File: config.mk
export PLATFORM = asap7
export DESIGN_NAME = addsub_pipe
export DESIGN_NICKNAME = d
export VERILOG_FILES = /design/src/rtl/addsub_pkg.sv /design/src/rtl/addsub_slice.sv /design/src/rtl/addsub_pipe.sv
export SDC_FILE = /design/constraint.sdc
export NUM_CORES = 1
export LEC_CHECK = 0
export BUFFER_PORTS_ARGS = -buffer_cell BUFx3_ASAP7_75t_R
export CORE_ASPECT_RATIO = 1.75
export CORE_MARGIN = 1.5
export CORE_UTILIZATION = 59
export CORNER = TC
export DETAILED_ROUTE_END_ITERATION = 10
export HOLD_SLACK_MARGIN = 12.0
export PLACE_DENSITY = 0.84
export REMOVE_ABC_BUFFERS = 1
export SETUP_SLACK_MARGIN = 50.0
export SYNTH_ARGS = -nofsm -noshare
export SYNTH_HDL_FRONTEND = slang
export SYNTH_SLANG_ARGS = --single-unit
File: constraint.sdc
# times in ps, capacitances in fF
create_clock -name Clk -period 850 [get_ports Clk]
set_input_delay 85 -clock Clk [delete_from_list [all_inputs] [get_ports Clk]]
set_output_delay 85 -clock Clk [all_outputs]
set_load 5 [all_outputs]
File: src/rtl/addsub_pkg.sv
// Shared types and saturation helpers for the pipelined adder/subtractor.
// Saturation helpers are only referenced when ADDSUB_SAT_EN is defined.
package addsub_pkg;

    typedef enum logic {
        OP_ADD = 1'b0,
        OP_SUB = 1'b1
    } addsub_op_e;

    localparam int SAT_MAX_W = 64;

    function automatic logic [SAT_MAX_W-1:0] sat_max(input int w);
        logic [SAT_MAX_W-1:0] r;
        r = '0;
        for (int i = 0; i < w - 1; i++) begin
            r[i] = 1'b1;
        end
        return r;
    endfunction

    function automatic logic [SAT_MAX_W-1:0] sat_min(input int w);
        logic [SAT_MAX_W-1:0] r;
        r = '0;
        r[w-1] = 1'b1;
        return r;
    endfunction

endpackage

File: src/rtl/addsub_slice.sv
// Combinational ripple segment: sum = a + (b ^ sub) + cin, built from XOR3 sum cells.
// msb_carry_in is the carry entering the top bit, used for signed overflow.
module addsub_slice #(
    parameter int SEG_W = 8
) (
    input  logic [SEG_W-1:0] a,
    input  logic [SEG_W-1:0] b,
    input  logic             sub,
    input  logic             cin,
    output logic [SEG_W-1:0] sum,
    output logic             cout,
    output logic             msb_carry_in
);

    always_comb begin : ripple
        logic c;
        logic bx;
        c            = cin;
        bx           = 1'b0;
        sum          = '0;
        msb_carry_in = 1'b0;
        for (int i = 0; i < SEG_W; i++) begin
            bx = b[i] ^ sub;
            if (i == SEG_W - 1) begin
                msb_carry_in = c;
            end
            sum[i] = a[i] ^ bx ^ c;
            c      = (a[i] & bx) | (a[i] & c) | (bx & c);
        end
        cout = c;
    end

endmodule

File: src/rtl/addsub_pipe.sv
// Pipelined two's-complement adder/subtractor, carry chain split into STAGES registered segments.
// Define ADDSUB_SAT_EN to clamp Y to the signed limits on overflow (Ovf/Cout stay unsaturated).
module addsub_pipe
    import addsub_pkg::*;
#(
    parameter int WIDTH  = 16,
    parameter int STAGES = 2
) (
    input  logic             Clk,
    input  logic             Rst,
    input  logic             In_valid,
    output logic             In_ready,
    input  logic [WIDTH-1:0] A,
    input  logic [WIDTH-1:0] B,
    input  logic             Sub,
    output logic             Out_valid,
    input  logic             Out_ready,
    output logic [WIDTH-1:0] Y,
    output logic             Cout,
    output logic             Ovf
);

    localparam int SEG = WIDTH / STAGES;

    logic [SEG-1:0] sl_a   [STAGES];
    logic [SEG-1:0] sl_b   [STAGES];
    logic [SEG-1:0] sl_sum [STAGES];
    logic           sl_sub [STAGES];
    logic           sl_cin [STAGES];
    logic           sl_cout[STAGES];
    logic           sl_msbc[STAGES];

    logic             adv;
    addsub_op_e       op_in;
    logic             last_vld;
    logic [WIDTH-1:0] y_raw;
    logic [WIDTH-1:0] y_d;
    logic             ovf_d;

    logic             out_vld_q;
    logic [WIDTH-1:0] y_q;
    logic             cout_q;
    logic             ovf_q;

    // The whole pipeline moves together; a held result blocks every stage.
    assign adv      = Out_ready || !out_vld_q;
    assign In_ready = adv;

    assign op_in     = addsub_op_e'(Sub);
    assign sl_a[0]   = A[SEG-1:0];
    assign sl_b[0]   = B[SEG-1:0];
    assign sl_sub[0] = (op_in == OP_SUB);
    assign sl_cin[0] = (op_in == OP_SUB);

    genvar s;
    for (s = 0; s < STAGES; s++) begin : g_slice
        addsub_slice #(.SEG_W(SEG)) u_slice (
            .a            (sl_a[s]),
            .b            (sl_b[s]),
            .sub          (sl_sub[s]),
            .cin          (sl_cin[s]),
            .sum          (sl_sum[s]),
            .cout         (sl_cout[s]),
            .msb_carry_in (sl_msbc[s])
        );
    end

    // Stage k holds the low (k+1) result segments plus the operand bits still to be summed.
    genvar k;
    for (k = 0; k < STAGES - 1; k++) begin : g_mid
        localparam int REST = WIDTH - (k + 1) * SEG;
        localparam int LOW  = (k + 1) * SEG;

        logic            vld_q;
        logic            sub_q;
        logic            cy_q;
        logic [REST-1:0] a_rest_q;
        logic [REST-1:0] b_rest_q;
        logic [LOW-1:0]  psum_q;

        logic            vld_d;
        logic            sub_d;
        logic [REST-1:0] a_rest_d;
        logic [REST-1:0] b_rest_d;
        logic [LOW-1:0]  psum_d;

        if (k == 0) begin : g_src_port
            assign vld_d    = In_valid;
            assign sub_d    = (op_in == OP_SUB);
            assign a_rest_d = A[WIDTH-1:SEG];
            assign b_rest_d = B[WIDTH-1:SEG];
            assign psum_d   = sl_sum[0];
        end else begin : g_src_mid
            assign vld_d    = g_mid[k-1].vld_q;
            assign sub_d    = g_mid[k-1].sub_q;
            assign a_rest_d = g_mid[k-1].a_rest_q[REST+SEG-1:SEG];
            assign b_rest_d = g_mid[k-1].b_rest_q[REST+SEG-1:SEG];
            assign psum_d   = {sl_sum[k], g_mid[k-1].psum_q};
        end

        always_ff @(posedge Clk or posedge Rst) begin
            if (Rst) begin
                vld_q <= 1'b0;
            end else if (adv) begin
                vld_q <= vld_d;
            end
        end

        always_ff @(posedge Clk) begin
            if (adv) begin
                sub_q    <= sub_d;
                cy_q     <= sl_cout[k];
                a_rest_q <= a_rest_d;
                b_rest_q <= b_rest_d;
                psum_q   <= psum_d;
            end
        end

        assign sl_a[k+1]   = a_rest_q[SEG-1:0];
        assign sl_b[k+1]   = b_rest_q[SEG-1:0];
        assign sl_sub[k+1] = sub_q;
        assign sl_cin[k+1] = cy_q;
    end

    if (STAGES == 1) begin : g_single
        assign y_raw    = sl_sum[0];
        assign last_vld = In_valid;
    end else begin : g_multi
        assign y_raw    = {sl_sum[STAGES-1], g_mid[STAGES-2].psum_q};
        assign last_vld = g_mid[STAGES-2].vld_q;
    end

    // Carry into the MSB differing from carry out of it is exactly signed overflow.
    assign ovf_d = sl_msbc[STAGES-1] ^ sl_cout[STAGES-1];

`ifdef ADDSUB_SAT_EN
    localparam logic [WIDTH-1:0] SAT_MAX = WIDTH'(sat_max(WIDTH));
    localparam logic [WIDTH-1:0] SAT_MIN = WIDTH'(sat_min(WIDTH));

    // Overflow direction follows the sign of A: negative A can only overflow downwards.
    always_comb begin
        y_d = y_raw;
        if (ovf_d) begin
            y_d = sl_a[STAGES-1][SEG-1] ? SAT_MIN : SAT_MAX;
        end
    end
`else
    assign y_d = y_raw;
`endif

    always_ff @(posedge Clk or posedge Rst) begin
        if (Rst) begin
            out_vld_q <= 1'b0;
            y_q       <= '0;
            cout_q    <= 1'b0;
            ovf_q     <= 1'b0;
        end else if (adv) begin
            out_vld_q <= last_vld;
            if (last_vld) begin
                y_q    <= y_d;
                cout_q <= sl_cout[STAGES-1];
                ovf_q  <= ovf_d;
            end
        end
    end

    assign Out_valid = out_vld_q;
    assign Y         = y_q;
    assign Cout      = cout_q;
    assign Ovf       = ovf_q;

endmodule

# Word level (Yosys, flattened, before mapping)
# Index checks and enable logic that the tools add are counted.
dict set report totals {
  inputBits 37
  elab_cells 142
  output_inout_bits 20
  register_bits 46
}
dict set report op_classes {
  bitwise 129
  reduce_logical 3
}
# op count
set op_table {}
lappend op_table {{bitwise XOR 1 bit} 49}
lappend op_table {{AND 1 bit} 48}
lappend op_table {{bitwise OR 1 bit} 32}
lappend op_table {{AND reduction 2 bit} 1}
lappend op_table {{zero test 1 bit} 1}
lappend op_table {{logical OR 1 bit} 1}

# Longest topological paths before layout
# Gate-level depths: netlist (run 1).
dict set report depth {
  depth_word 26
  depth_mapped 17
  depth_no_buf 17
}

# Hierarchy
# Synthesis (run 1) repeated with hierarchy kept, for this count alone.
dict set report unflattened {
  hier_cells 257
  hier_area_um2 35.415
}
# module seq_area_each_um2 area_per_inst_um2 instances cells_each
set by_module_without_submodules {}
lappend by_module_without_submodules {addsub_pipe 15.163 27.425 1 191}
lappend by_module_without_submodules {addsub_slice 0.000 3.995 2 33}

# Worst setup path after synthesis (run 1)
# Ideal clock, no wire load.
dict set report synth_path {
  path_type {register to register}
  startpoint {register g_mid[0].sub_q}
  endpoint {register y_q[15], in the netlist Y[15]}
  path_stages_with_launch 17
  n_path_buf 1
  required_time_ps 824.1
  setup_ps 25.9
  path_slack_ps 380.1
  arrival_time_ps 444.0
  period_less_slack_ps 469.9
  cell_sequence {DFFHQNx1 -> BUFx4f -> XOR2x2 -> FAx1 -> INVx1 -> FAx1 -> INVx1 -> FAx1 -> INVx1 -> FAx1 -> INVx1 -> FAx1 -> INVx1 -> FAx1 -> FAx1 -> FAx1 -> AOI21x1}
}
dict set report synth_between {
  elab_chain_len 23
  word_cells_on_any_way 44
  cone_classes {bitwise: 44}
}
# item line
set synth_lines {}
lappend synth_lines {{start: declaration} addsub_pipe.sv:75} ;# logic sub_q;
lappend synth_lines {{start signal: assignment} addsub_pipe.sv:111} ;# sub_q <= sub_d;
lappend synth_lines {{bitwise XOR 1 bit} addsub_slice.sv:23} ;# bx = b[i] ^ sub;
lappend synth_lines {{AND 1 bit} addsub_slice.sv:28} ;# c = (a[i] & bx) | (a[i] & c) | (bx & c);
lappend synth_lines {{bitwise OR 1 bit (2 in a row)} addsub_slice.sv:28}
lappend synth_lines {{AND 1 bit} addsub_slice.sv:28}
lappend synth_lines {{bitwise OR 1 bit (2 in a row)} addsub_slice.sv:28}
lappend synth_lines {{AND 1 bit} addsub_slice.sv:28}
lappend synth_lines {{bitwise OR 1 bit (2 in a row)} addsub_slice.sv:28}
lappend synth_lines {{AND 1 bit} addsub_slice.sv:28}
lappend synth_lines {{bitwise OR 1 bit (2 in a row)} addsub_slice.sv:28}
lappend synth_lines {{AND 1 bit} addsub_slice.sv:28}
lappend synth_lines {{bitwise OR 1 bit (2 in a row)} addsub_slice.sv:28}
lappend synth_lines {{AND 1 bit} addsub_slice.sv:28}
lappend synth_lines {{bitwise OR 1 bit (2 in a row)} addsub_slice.sv:28}
lappend synth_lines {{AND 1 bit} addsub_slice.sv:28}
lappend synth_lines {{bitwise OR 1 bit (2 in a row)} addsub_slice.sv:28}
lappend synth_lines {{bitwise XOR 1 bit (*)} addsub_slice.sv:27} ;# sum[i] = a[i] ^ bx ^ c;
lappend synth_lines {{end signal: assignment} addsub_pipe.sv:160} ;# y_q <= y_d;
lappend synth_lines {{end: declaration} addsub_pipe.sv:41} ;# logic [WIDTH-1:0] y_q;
# Every way passes the cells marked *; elsewhere a longest branch is shown, timed or not.
# A chain may end at the register's enable or synchronous reset.

# Worst setup path in the final report (run 1)
# Same ends and word-level chain as after synthesis.

==> summary.txt, run 1 <==
Pwr
  – Power density cells: 6200 mW/mm²
  – Worst IR Drop VDD: 0.00390 V
  – Power, Total: around 260 µW
  – Leakage: ~0.029 µW

Clocking
  – Postcts setup bufs: 0
  – CTS buffer count: 5
  – CTS tree: done
  – CTS Root Cell: BUFx2
  – CTS Sinks: 46
  – Clk Latency, worst-skew pair: between 50 and 60 ps
  – Worst-path clk slew: roughly 43 ps
  – Clock buffer depth: 2
  – H-tree lvl count: 2
  – Cts repair resizes: 0
  – Post-CTS Hold Fix Bufs: 0

Yosys
  – Post-synthesis simple-gate area fraction: 0.0964
  – XOR/XNOR Fraction of Synth Area: 0.0765
  – Synth Register Bits: 46
  – Count of cell types in the netlist: 26
  – Yosys warning total: 1
  – Main combinational cell family by area after synthesis: compound AO/OA/AOI/OAI gates
  – Avg Cell Area, Syn: about 0.15 µm²
  – Adder-cell share of the synthesized area: 0.0908
  – Register area share after synthesis: 0.450
  – Gate Count Post-Synth: 230
  – Post-Syn Area: 33.7 µm²
  – Compound-Gate Fraction of Synth Area: 0.198

Floorplan
  – Num ports: between 50 and 60
  – Row cnt: 36
  – Die X: between 8 and 9 µm
  – Initial Util: 0.612
  – Die footprint: roughly 110 µm²
  – Core area: roughly 55 µm²
  – Die H: 13.0 µm

Min path
  – Worst hold path class: in2reg

Global routing
  – Overall global routing resource usage: 0.0623
  – Routing usage on M4: 0.0185
  – Most Crowded Layer GR: M3
  – Vias in the first global route: 2098
  – GR Util M2: 0.106
  – Largest net degree at the start of global routing: 43
  – GRT overflow: 0
  – First-pass GRT wire length: ~910 µm
  – GR Util M3: 0.141

Worst setup path
  – Worst Path Max Fanout: 9
  – Worst Setup EP: Y[15]$_DFFE_PP0P_
  – FF-to-FF setup slack: between 300 and 400 ps
  – Critical Path End Type: flip-flop
  – CP Launch Point: g_mid[0].sub_q$_DFFE_PP_
  – Crit path DAT: between 500 and 600 ps
  – Required @ worst endpoint: ~890 ps
  – Critical path launch point type: flip-flop
  – Crit path max-delay cell type: DFFHQNx1
  – Critical setup path kind: reg2reg
  – Worst R2R End: Y[15]$_DFFE_PP0P_
  – CP max stage delay: just under 100 ps
  – Cell repeated most along the worst path: FAx1
  – R2r worst-path depth: 15
  – CP cell instances: XOR2x2 > FAx1 > INVx1 > FAx1 > INVx1 > FAx1 > INVx1 > FAx1 > INVx1 > FAx1 > INVx1 > FAx1 > FAx1 > FAx1 > AOI21x1
  – Reg2reg start: g_mid[0].sub_q$_DFFE_PP_

Drt
  – Per-cell routed wire length: 1.47 µm
  – Routed Antenna Nets: 0
  – Initial DRC Count: 59
  – Via-to-Cell Ratio: about 5.4
  – DRC viols: 0
  – Via count: roughly 2k
  – Drt pass-1 iters: 3
  – Routed WL: 549 µm

Placed design
  – Area after DPL: just over 40 µm²
  – Number of port buffers: 56
  – Post-DP HPWL: 444 µm
  – Placer Congestion: a little over 0.5
  – DP Worst Slack: 336 ps

STA
  – Max-slew headroom: 0.435
  – Slew @ Worst Pin: 181 ps
  – Final number of max-transition violations: 0
  – RSZ-0062 raised after global routing: false
  – F_max: 1.92 GHz
  – Setup TNS Final: 0 ps
  – Final hold vios: 0
  – Tcrit/Tclk final: 0.613
  – Worst Clk Skew: about 6.3 ps
  – Setup violators final: 0
  – Crit path time final: approximately 520 ps
  – Setup ws final: 329 ps

Layout
  – Most frequent cells in the layout: BUFx3 (56), INVx1 (41), DFFHQNx1 (26)
  – Fin area: 41.4 µm²
  – Fillers: 290
  – Syn-to-layout area delta: 22.8%
  – # diodes: 0
  – Most common cell after layout, fill and taps aside: BUFx3
  – Final nets: roughly 350
  – Layout cell share with drive strength beyond 1: 0.389

Run
  – MaxCap Viol Count: 0

Outcome
  – Status: finished, final reports clean
stage by stage:
step / hold WS [ps] / util / instances
3_3_place_gp: 51.2 / 0.734 / 365
3_5_place_dp: 51.8 / 0.734 / 365
2_1_floorplan: 50.4 / - / 237
6_report: 41.0 / 0.751 / 373
4_1_cts: 39.3 / 0.751 / 373
5_1_grt: 36.6 / 0.751 / 373
critical path, delay by kind of cell (launching register included):
family          cells  cell delay, ps
compound gates      1              16
xor+xnor            1              44
flops               1              98
fa+ha+maj           8             253
buf+inv             5              87
cell usage after synthesis:
cell / instances / share of area
TIEHIx1: 1 / 0.0013
AOI21x1: 23 / 0.080
BUFx3: 4 / 0.010
NOR2x1: 10 / 0.026
AND3x1: 1 / 0.0026
INVx1: 41 / 0.053
INVx3: 1 / 0.0022
FAx1: 15 / 0.091
OR2x2: 1 / 0.0026
NOR2x2: 2 / 0.0086
OR3x1: 1 / 0.0026
XNOR2x1: 1 / 0.0052
DFFASRHQNx1: 20 / 0.22
DFFHQNx1: 26 / 0.22
BUFx4f: 2 / 0.0069
NOR3x1: 1 / 0.0048
AND2x2: 15 / 0.039
OA21x2: 18 / 0.054
NAND2x1: 4 / 0.010
BUFx2: 5 / 0.011
XNOR2x2: 1 / 0.0048
OA31x2: 1 / 0.0065
OAI21x1: 3 / 0.010
XOR2x2: 14 / 0.067
AO21x1: 18 / 0.047
BUFx6f: 1 / 0.0043
per-layer routing:
layer	wire, µm	share of wire
M3	304	0.55
M2	159	0.29
M4	42	0.077
M6	0	0
M5	41	0.075
M7	0	0
cells by family after synthesis:
family                   count (synthesis)
AND/OR/NAND/NOR                         35
AO/OA/AOI/OAI                           63
XOR/XNOR                                16
buffers and inverters                   54
adder cells (fa/ha/maj)                 15
flip-flops                              46
other                                    1
power breakdown:
part	leakage, µW	switching (µW)	total (µW)	internal (µW)
logic	0.0180	61.7	114	51.9
clock network	0.00120	20.4	39.7	19.3
registers	0.00974	13.0	103	90.3
total	0.0290	95.2	257	161
cell type report:
class / count / area [µm²] / share of cell area
clock buffer: 7 / 0.875 / 0.0211
inverter: 42 / 1.87 / 0.0451
clock inverter: 1 / 0.0729 / 0.00176
multi-input combinational: 129 / 15.6 / 0.376
tie: 20 / 0.875 / 0.0211
sequential: 46 / 15.2 / 0.366
timing repair buffer: 56 / 4.90 / 0.118
tap: 72 / 2.10 / 0.0507
how the worst min path moves through the flow:
| stage | from | end | slack [ps] | cells past startpoint |
|---|---|---|---|---|
| after floorplan | g_mid[0].psum_q[1]$_DFFE_PP_ | Y[1]$_DFFE_PP0P_ | 50 | 1 |
| after global placement | g_mid[0].psum_q[4]$_DFFE_PP_ | Y[4]$_DFFE_PP0P_ | 51 | 1 |
| after detailed placement | g_mid[0].psum_q[5]$_DFFE_PP_ | Y[5]$_DFFE_PP0P_ | 52 | 1 |
| after CTS | B[9] | g_mid[0].b_rest_q[1]$_DFFE_PP_ | 39 | 2 |
| after global routing | B[9] | g_mid[0].b_rest_q[1]$_DFFE_PP_ | 37 | 2 |
| final | B[8] | g_mid[0].b_rest_q[0]$_DFFE_PP_ | 41 | 2 |
sequential cells by signal, summed over array words and instances, names as in the netlist:
name	flops
Cout	1
Out_valid	1
Ovf	1
Y	16
g_mid.a_rest_q	8
g_mid.b_rest_q	8
g_mid.cy_q	1
g_mid.psum_q	8
g_mid.sub_q	1
g_mid.vld_q	1
No activity file was read; power rests on OpenSTA's default activity.
==> run 2: changes to the inputs <==
Settings changed: CORE_UTILIZATION 59 to 55, PLACE_DENSITY 0.84 to 0.79.
Clock period 850 ps to 485 ps, I/O delays scaled along.
==> run 2 against run 1 <==
Net effect:
- critical path depth did not move
- clock power rose by 23%
- cell count rose by 6.4%
- count of clock-buffer cells in the layout rose by 1
- routed wire length rose by 4.2%
==> summary.txt, run 2 (synthesis gave the netlist of run 1 again) <==
STA
  – Final number of max-transition violations: 0 (unchanged)
  – RSZ-0062 raised after global routing: true
  – Final hold vios: 0 (unchanged)
  – Tcrit/Tclk final: 0.961 (+0.348)
  – Crit path time final: 466 ps (-55.0 ps)
  – Setup ws final: 18.9 ps (-310 ps)
  – Max-slew headroom: 0.442 (+0.00699)
  – Hold WS: 19.6 ps (-21.3 ps)
  – Worst Clk Skew: 4.49 ps (-1.86 ps)
  – Slew @ Worst Pin: 179 ps (-2.24 ps)
  – F_max: 2.15 GHz (+12%)
  – Setup violators final: 0 (unchanged)

Pwr
  – Power density cells: 10200 mW/mm² (+64%)
  – Worst IR Drop VDD: 0.00594 V (+52%)
  – Leakage: 0.0300 µW (+3.6%)
  – Power, Total: 435 µW (+69%)

Global routing
  – Vias in the first global route: 2180 (+3.9%)
  – GRT overflow: 0 (unchanged)
  – Overall global routing resource usage: 0.0629 (+0.000536)
  – First-pass GRT wire length: 949 µm (+4.3%)
  – Largest net degree at the start of global routing: 36 (-16%)

Layout
  – # diodes: 0 (unchanged)
  – Final nets: 374 (+6.3%)
  – Most frequent cells in the layout: BUFx3 (61), INVx1 (41), DFFHQNx1 (26)
  – Layout Cells excl Fill: 397 (+6.4%)
  – Syn-to-layout area delta: 26.8%
  – Fin area: 42.8 µm² (+3.3%)
  – Layout cell share with drive strength beyond 1: 0.430 (+0.0416)
  – Most common cell after layout, fill and taps aside: BUFx3
  – Fillers: 314 (+8.3%)
  – Max FFs per register: 16 (unchanged)

Floorplan
  – Initial Util: 0.574 (-0.0384)
  – Die footprint: 119 µm² (+5.2%)
  – Die X: 8.92 µm (+2.3%)
  – Core area: 58.8 µm² (+6.7%)
  – Die H: 13.4 µm (+2.7%)
  – Row cnt: 37 (+2.8%)
  – Num ports: 57 (unchanged)

Placed design
  – Post-DP HPWL: 448 µm (+0.99%)
  – Area after DPL: 40.7 µm² (+0.58%)
  – Number of port buffers: 56 (unchanged)
  – DP Worst Slack: 14.4 ps (-322 ps)
  – Placed Instances: 369 (+1.1%)
  – Placer Congestion: 0.514 (+1.8%)

Clocking
  – Cts repair resizes: 0 (unchanged)
  – CTS buffer count: 5 (unchanged)
  – Worst-path clk slew: 37 ps (-6 ps)
  – Clk Latency, worst-skew pair: 54 ps (-3 ps)
  – H-tree lvl count: 2 (unchanged)
  – CTS tree: done
  – Clock buffer depth: 2 (unchanged)
  – CTS Root Cell: BUFx2
  – CTS Sinks: 46 (unchanged)

Run
  – MaxCap Viol Count: 0 (unchanged)

Worst setup path
  – Required @ worst endpoint: 520 ps (-366 ps)
  – CP Launch Point: g_mid[0].sub_q$_DFFE_PP_
  – Crit path DAT: 501 ps (-56 ps)
  – Cell repeated most along the worst path: FAx1
  – Worst Path Max Fanout: 2 (-7)
  – Critical setup path kind: reg2reg
  – CP cell instances: XOR2x2 > FAx1 > INVx1 > FAx1 > INVx1 > FAx1 > INVx1 > FAx1 > INVx1 > FAx1 > INVx1 > FAx1 > FAx1 > FAx1 > AOI21x1
  – Critical path launch point type: flip-flop
  – Critical Path End Type: flip-flop
  – CP max stage delay: 63 ps (-34 ps)
  – Crit path max-delay cell type: DFFHQNx1
  – Reg2reg start: g_mid[0].sub_q$_DFFE_PP_

Drt
  – Routed WL: 572 µm (+4.2%)
  – Routed Antenna Nets: 0 (unchanged)
  – Via count: 2115 (+5.7%)
  – Drt pass-1 iters: 2 (-1)
  – Initial DRC Count: 23 (-61%)
  – DRC viols: 0 (unchanged)
  – Per-cell routed wire length: 1.44 µm (-2.1%)
  – Via-to-Cell Ratio: 5.33 (-0.69%)

Min path
  – HP Start: A[2]
  – Worst hold path class: in2reg

Outcome
  – Status: finished, final reports clean
-- run 2: layer usage --
| metal | up-vias | track usage | wire (µm) |
|---|---|---|---|
| M1 | 834 | - | - |
| M3 | 110 | 0.134 | 305 |
| M5 | 0 | 0.0348 | 40 |
| M4 | 34 | 0.0200 | 45 |
| M2 | 1137 | 0.117 | 180 |
| M6 | 0 | 0 | 0 |
| M7 | - | 0 | 0 |
-- run 2: power breakdown --
group	total, µW	internal (µW)	switching [µW]	leakage, µW
Sequential	180	158	21.4	0.00974
Combinational	206	95.1	111	0.0197
Clock	49.0	16.5	32.5	0.000546
Total	435	270	165	0.0300
-- run 2: final cells by class --
| cell class | count | area [µm²] | share of cell area |
|---|---|---|---|
| tie cells | 20 | 0.875 | 0.0204 |
| inverters | 42 | 1.87 | 0.0436 |
| clock buffers | 8 | 0.583 | 0.0136 |
| repair buffers | 78 | 6.58 | 0.154 |
| flip-flops and latches | 46 | 15.2 | 0.354 |
| well taps | 74 | 2.16 | 0.0504 |
| multi-input cells | 129 | 15.6 | 0.364 |
-- run 2: through the flow --
step                TNS [ps]   util
floorplan              -4.99      -
global placement           0  0.692
detailed placement         0  0.692
CTS                        0  0.726
global route           -8.27  0.727
finish                     0  0.727
-- run 2: timing repair --
| action | CTS | global route |
|---|---|---|
| setup buffers | 2 | 1 |
| hold endpoints to repair | 17 | 0 |
| pin swaps | 2 | 3 |
| setup endpoints to repair | 4 | 4 |
| hold buffers | 17 | 0 |
-- run 2: final timing paths --
check                      slack (ps)                           end  cells after the start
max in group asynchronous         423              Y[7]$_DFFE_PP0P_                      2
hold reg to reg                    45              Y[5]$_DFFE_PP0P_                      1
min in group asynchronous          29         Out_valid$_DFFE_PP0P_                      2
setup reg to reg                   19             Y[15]$_DFFE_PP0P_                     15
hold / removal                     20  g_mid[0].psum_q[2]$_DFFE_PP_                      3
setup / recovery                   19             Y[15]$_DFFE_PP0P_                     15
-- run 2: critical path: cells and delay by family (launching register included) --
family	cells	cell delay [ps]
adders and majority gates	8	245
buffers and inverters	5	87
DFF	1	63
xor gates and xnor gates	1	33
AOI/OAI and AO/OA	1	17
==> run 3: changes to the inputs <==
Clock period 485 ps to 510 ps, I/O delays scaled along.
==> run 3 against run 2 <==
Net effect:
- combinational power fell by 5%
- sequential power decreased by 5%
- clock skew is 0.78 ps higher
- cell count down 0.25%
- clock power is 21% higher
- via count down 2.5%
- count of clock-buffer cells in the layout stayed put
- register-to-register slack better by 21 ps
- hold slack got worse by 0.67 ps
- final area rose by 0.34%
- maximum frequency shrank 0.89%
- critical endpoint unchanged
==> summary.txt, run 3 (synthesis gave the netlist of run 1 again) <==
Clocking
  – CTS Sinks: 46 (unchanged)
  – CTS tree: done
  – CTS buffer count: 5 (unchanged)
  – H-tree lvl count: 2 (unchanged)
  – CTS Root Cell: BUFx2
  – Worst-path clk slew: 40 ps (+3 ps)
  – Clk Latency, worst-skew pair: 56 ps (+2 ps)
  – Clock buffer depth: 2 (unchanged)

Layout
  – Final Core Density: 0.730 (+0.00248)
  – Final nets: 373 (-0.27%)
  – Max FFs per register: 16 (unchanged)
  – Most common cell after layout, fill and taps aside: BUFx3
  – Most frequent cells in the layout: BUFx3 (60), INVx1 (41), DFFHQNx1 (26)
  – Layout cell share with drive strength beyond 1: 0.429 (-0.00177)
  – Syn-to-layout area delta: 27.3%
  – Layout Cells excl Fill: 396 (-0.25%)
  – # diodes: 0 (unchanged)

Drt
  – Routed Antenna Nets: 0 (unchanged)
  – Via count: 2062 (-2.5%)
  – Drt pass-1 iters: 4 (+2)
  – Initial DRC Count: 38 (+65%)
  – Per-cell routed wire length: 1.46 µm (+1.7%)
  – Via-to-Cell Ratio: 5.21 (-2.3%)
  – Routed WL: 580 µm (+1.4%)
  – DRC viols: 0 (unchanged)

Worst setup path
  – Critical path launch point type: flip-flop
  – R2r worst-path depth: 15 (unchanged)
  – Worst Path Max Fanout: 2 (unchanged)
  – Required @ worst endpoint: 546 ps (+26 ps)
  – Crit path DAT: 506 ps (+6 ps)
  – Critical Path End Type: flip-flop
  – Critical setup path kind: reg2reg

Floorplan
  – Die X: 8.92 µm (unchanged)
  – Core area: 58.8 µm² (unchanged)
  – Die footprint: 119 µm² (unchanged)
  – Num ports: 57 (unchanged)
  – Row cnt: 37 (unchanged)
  – Die H: 13.4 µm (unchanged)
  – Initial Util: 0.574 (unchanged)

Pwr
  – Worst IR Drop VDD: 0.00517 V (-13%)
  – Leakage: 0.0303 µW (+1.0%)
  – Power density cells: 9920 mW/mm² (-2.4%)

Global routing
  – GRT overflow: 0 (unchanged)
  – Vias in the first global route: 2232 (+2.4%)
  – Overall global routing resource usage: 0.0648 (+0.00195)
  – Largest net degree at the start of global routing: 36 (unchanged)
  – First-pass GRT wire length: 983 µm (+3.6%)

STA
  – Worst Clk Skew: 5.27 ps (+0.779 ps)
  – Max-slew headroom: 0.441 (-0.00144)
  – Hold WS: 19.0 ps (-0.665 ps)
  – Crit path time final: 470 ps (+4.18 ps)
  – Final hold vios: 0 (unchanged)
  – Final number of max-transition violations: 0 (unchanged)
  – Setup ws final: 39.7 ps (+20.8 ps)
  – Slew @ Worst Pin: 179 ps (+0.460 ps)
  – Setup TNS Final: 0 ps (unchanged)
  – Setup violators final: 0 (unchanged)
  – RSZ-0062 raised after global routing: true
  – Tcrit/Tclk final: 0.922 (-0.0389)
  – F_max: 2.13 GHz (-0.89%)

Placed design
  – Placed Instances: 369 (unchanged)
  – Post-DP HPWL: 457 µm (+2.0%)
  – DP Worst Slack: 36.6 ps (+22.2 ps)
  – Placer Congestion: 0.515 (+0.29%)
  – Number of port buffers: 56 (unchanged)

Run
  – MaxCap Viol Count: 0 (unchanged)

Outcome
  – Status: finished, final reports clean

Min path
  – Worst hold path class: in2reg
  – Hold path cells: 3 (unchanged)
run 3: changes by cell type in the layout (fill, tap and decap cells not counted):
cell | previous run | this run
BUFx10 | 0 | 1
BUFx2 | 25 | 23
BUFx3 | 61 | 60
BUFx8 | 0 | 1
run 3: repair_timing:
action	CTS	global route
gates resized for setup	0	0
hold buffers	17	0
setup endpoints to repair	2	4
pin swaps	2	3
setup buffers	2	0
hold endpoints to repair	17	0
run 3: critical path, stage by stage (launching register included):
cell,delay [ps]
DFFHQNx1,63
XOR2x2,34
FAx1,20
INVx1,17
FAx1,22
INVx1,17
FAx1,23
INVx1,18
FAx1,24
INVx1,17
FAx1,23
INVx1,17
FAx1,31
FAx1,43
FAx1,62
AOI21x1,16
run 3: final cells by class:
type	instances	area [µm²]
tie	20	0.875
multi-input combinational	129	15.6
clock buffer	8	0.816
timing repair buffer	77	6.49
tap	74	2.16
fill	317	15.9
sequential	46	15.2
inverter	42	1.87
run 3: power by group:
group / switching [µW] / total (µW) / internal (µW)
registers: 20.5 / 171 / 151
clock network: 32.5 / 59.1 / 26.6
logic: 106 / 196 / 90.1
total: 159 / 426 / 267
run 3: per-layer routing:
metal | track usage | up-vias | wire, µm
M5 | 0.0331 | 0 | 35
M2 | 0.115 | 1100 | 185
M3 | 0.144 | 94 | 321
M6 | 0 | 0 | 0
M1 | - | 831 | -
M4 | 0.0210 | 37 | 37
M7 | 0 | - | 0
run 3: final timing paths:
check                      slack, ps                      endpoint                      startpoint
max in group asynchronous        450             Y[11]$_DFFE_PP0P_                             Rst
setup / recovery                  40             Y[15]$_DFFE_PP0P_  g_mid[0].b_rest_q[0]$_DFFE_PP_
min in group asynchronous         30    g_mid[0].vld_q$_DFFE_PP0P_                             Rst
setup reg to reg                  40             Y[15]$_DFFE_PP0P_  g_mid[0].b_rest_q[0]$_DFFE_PP_
hold / removal                    19  g_mid[0].psum_q[6]$_DFFE_PP_                            A[6]
hold reg to reg                   45              Y[6]$_DFFE_PP0P_    g_mid[0].psum_q[6]$_DFFE_PP_
run 3: metrics by stage:
step	cell area, µm²	power, µW
after global placement	40.7	366
after global routing	42.9	441
after CTS	42.9	429
after floorplan	33.5	319
after detailed placement	40.7	369
final	42.9	426
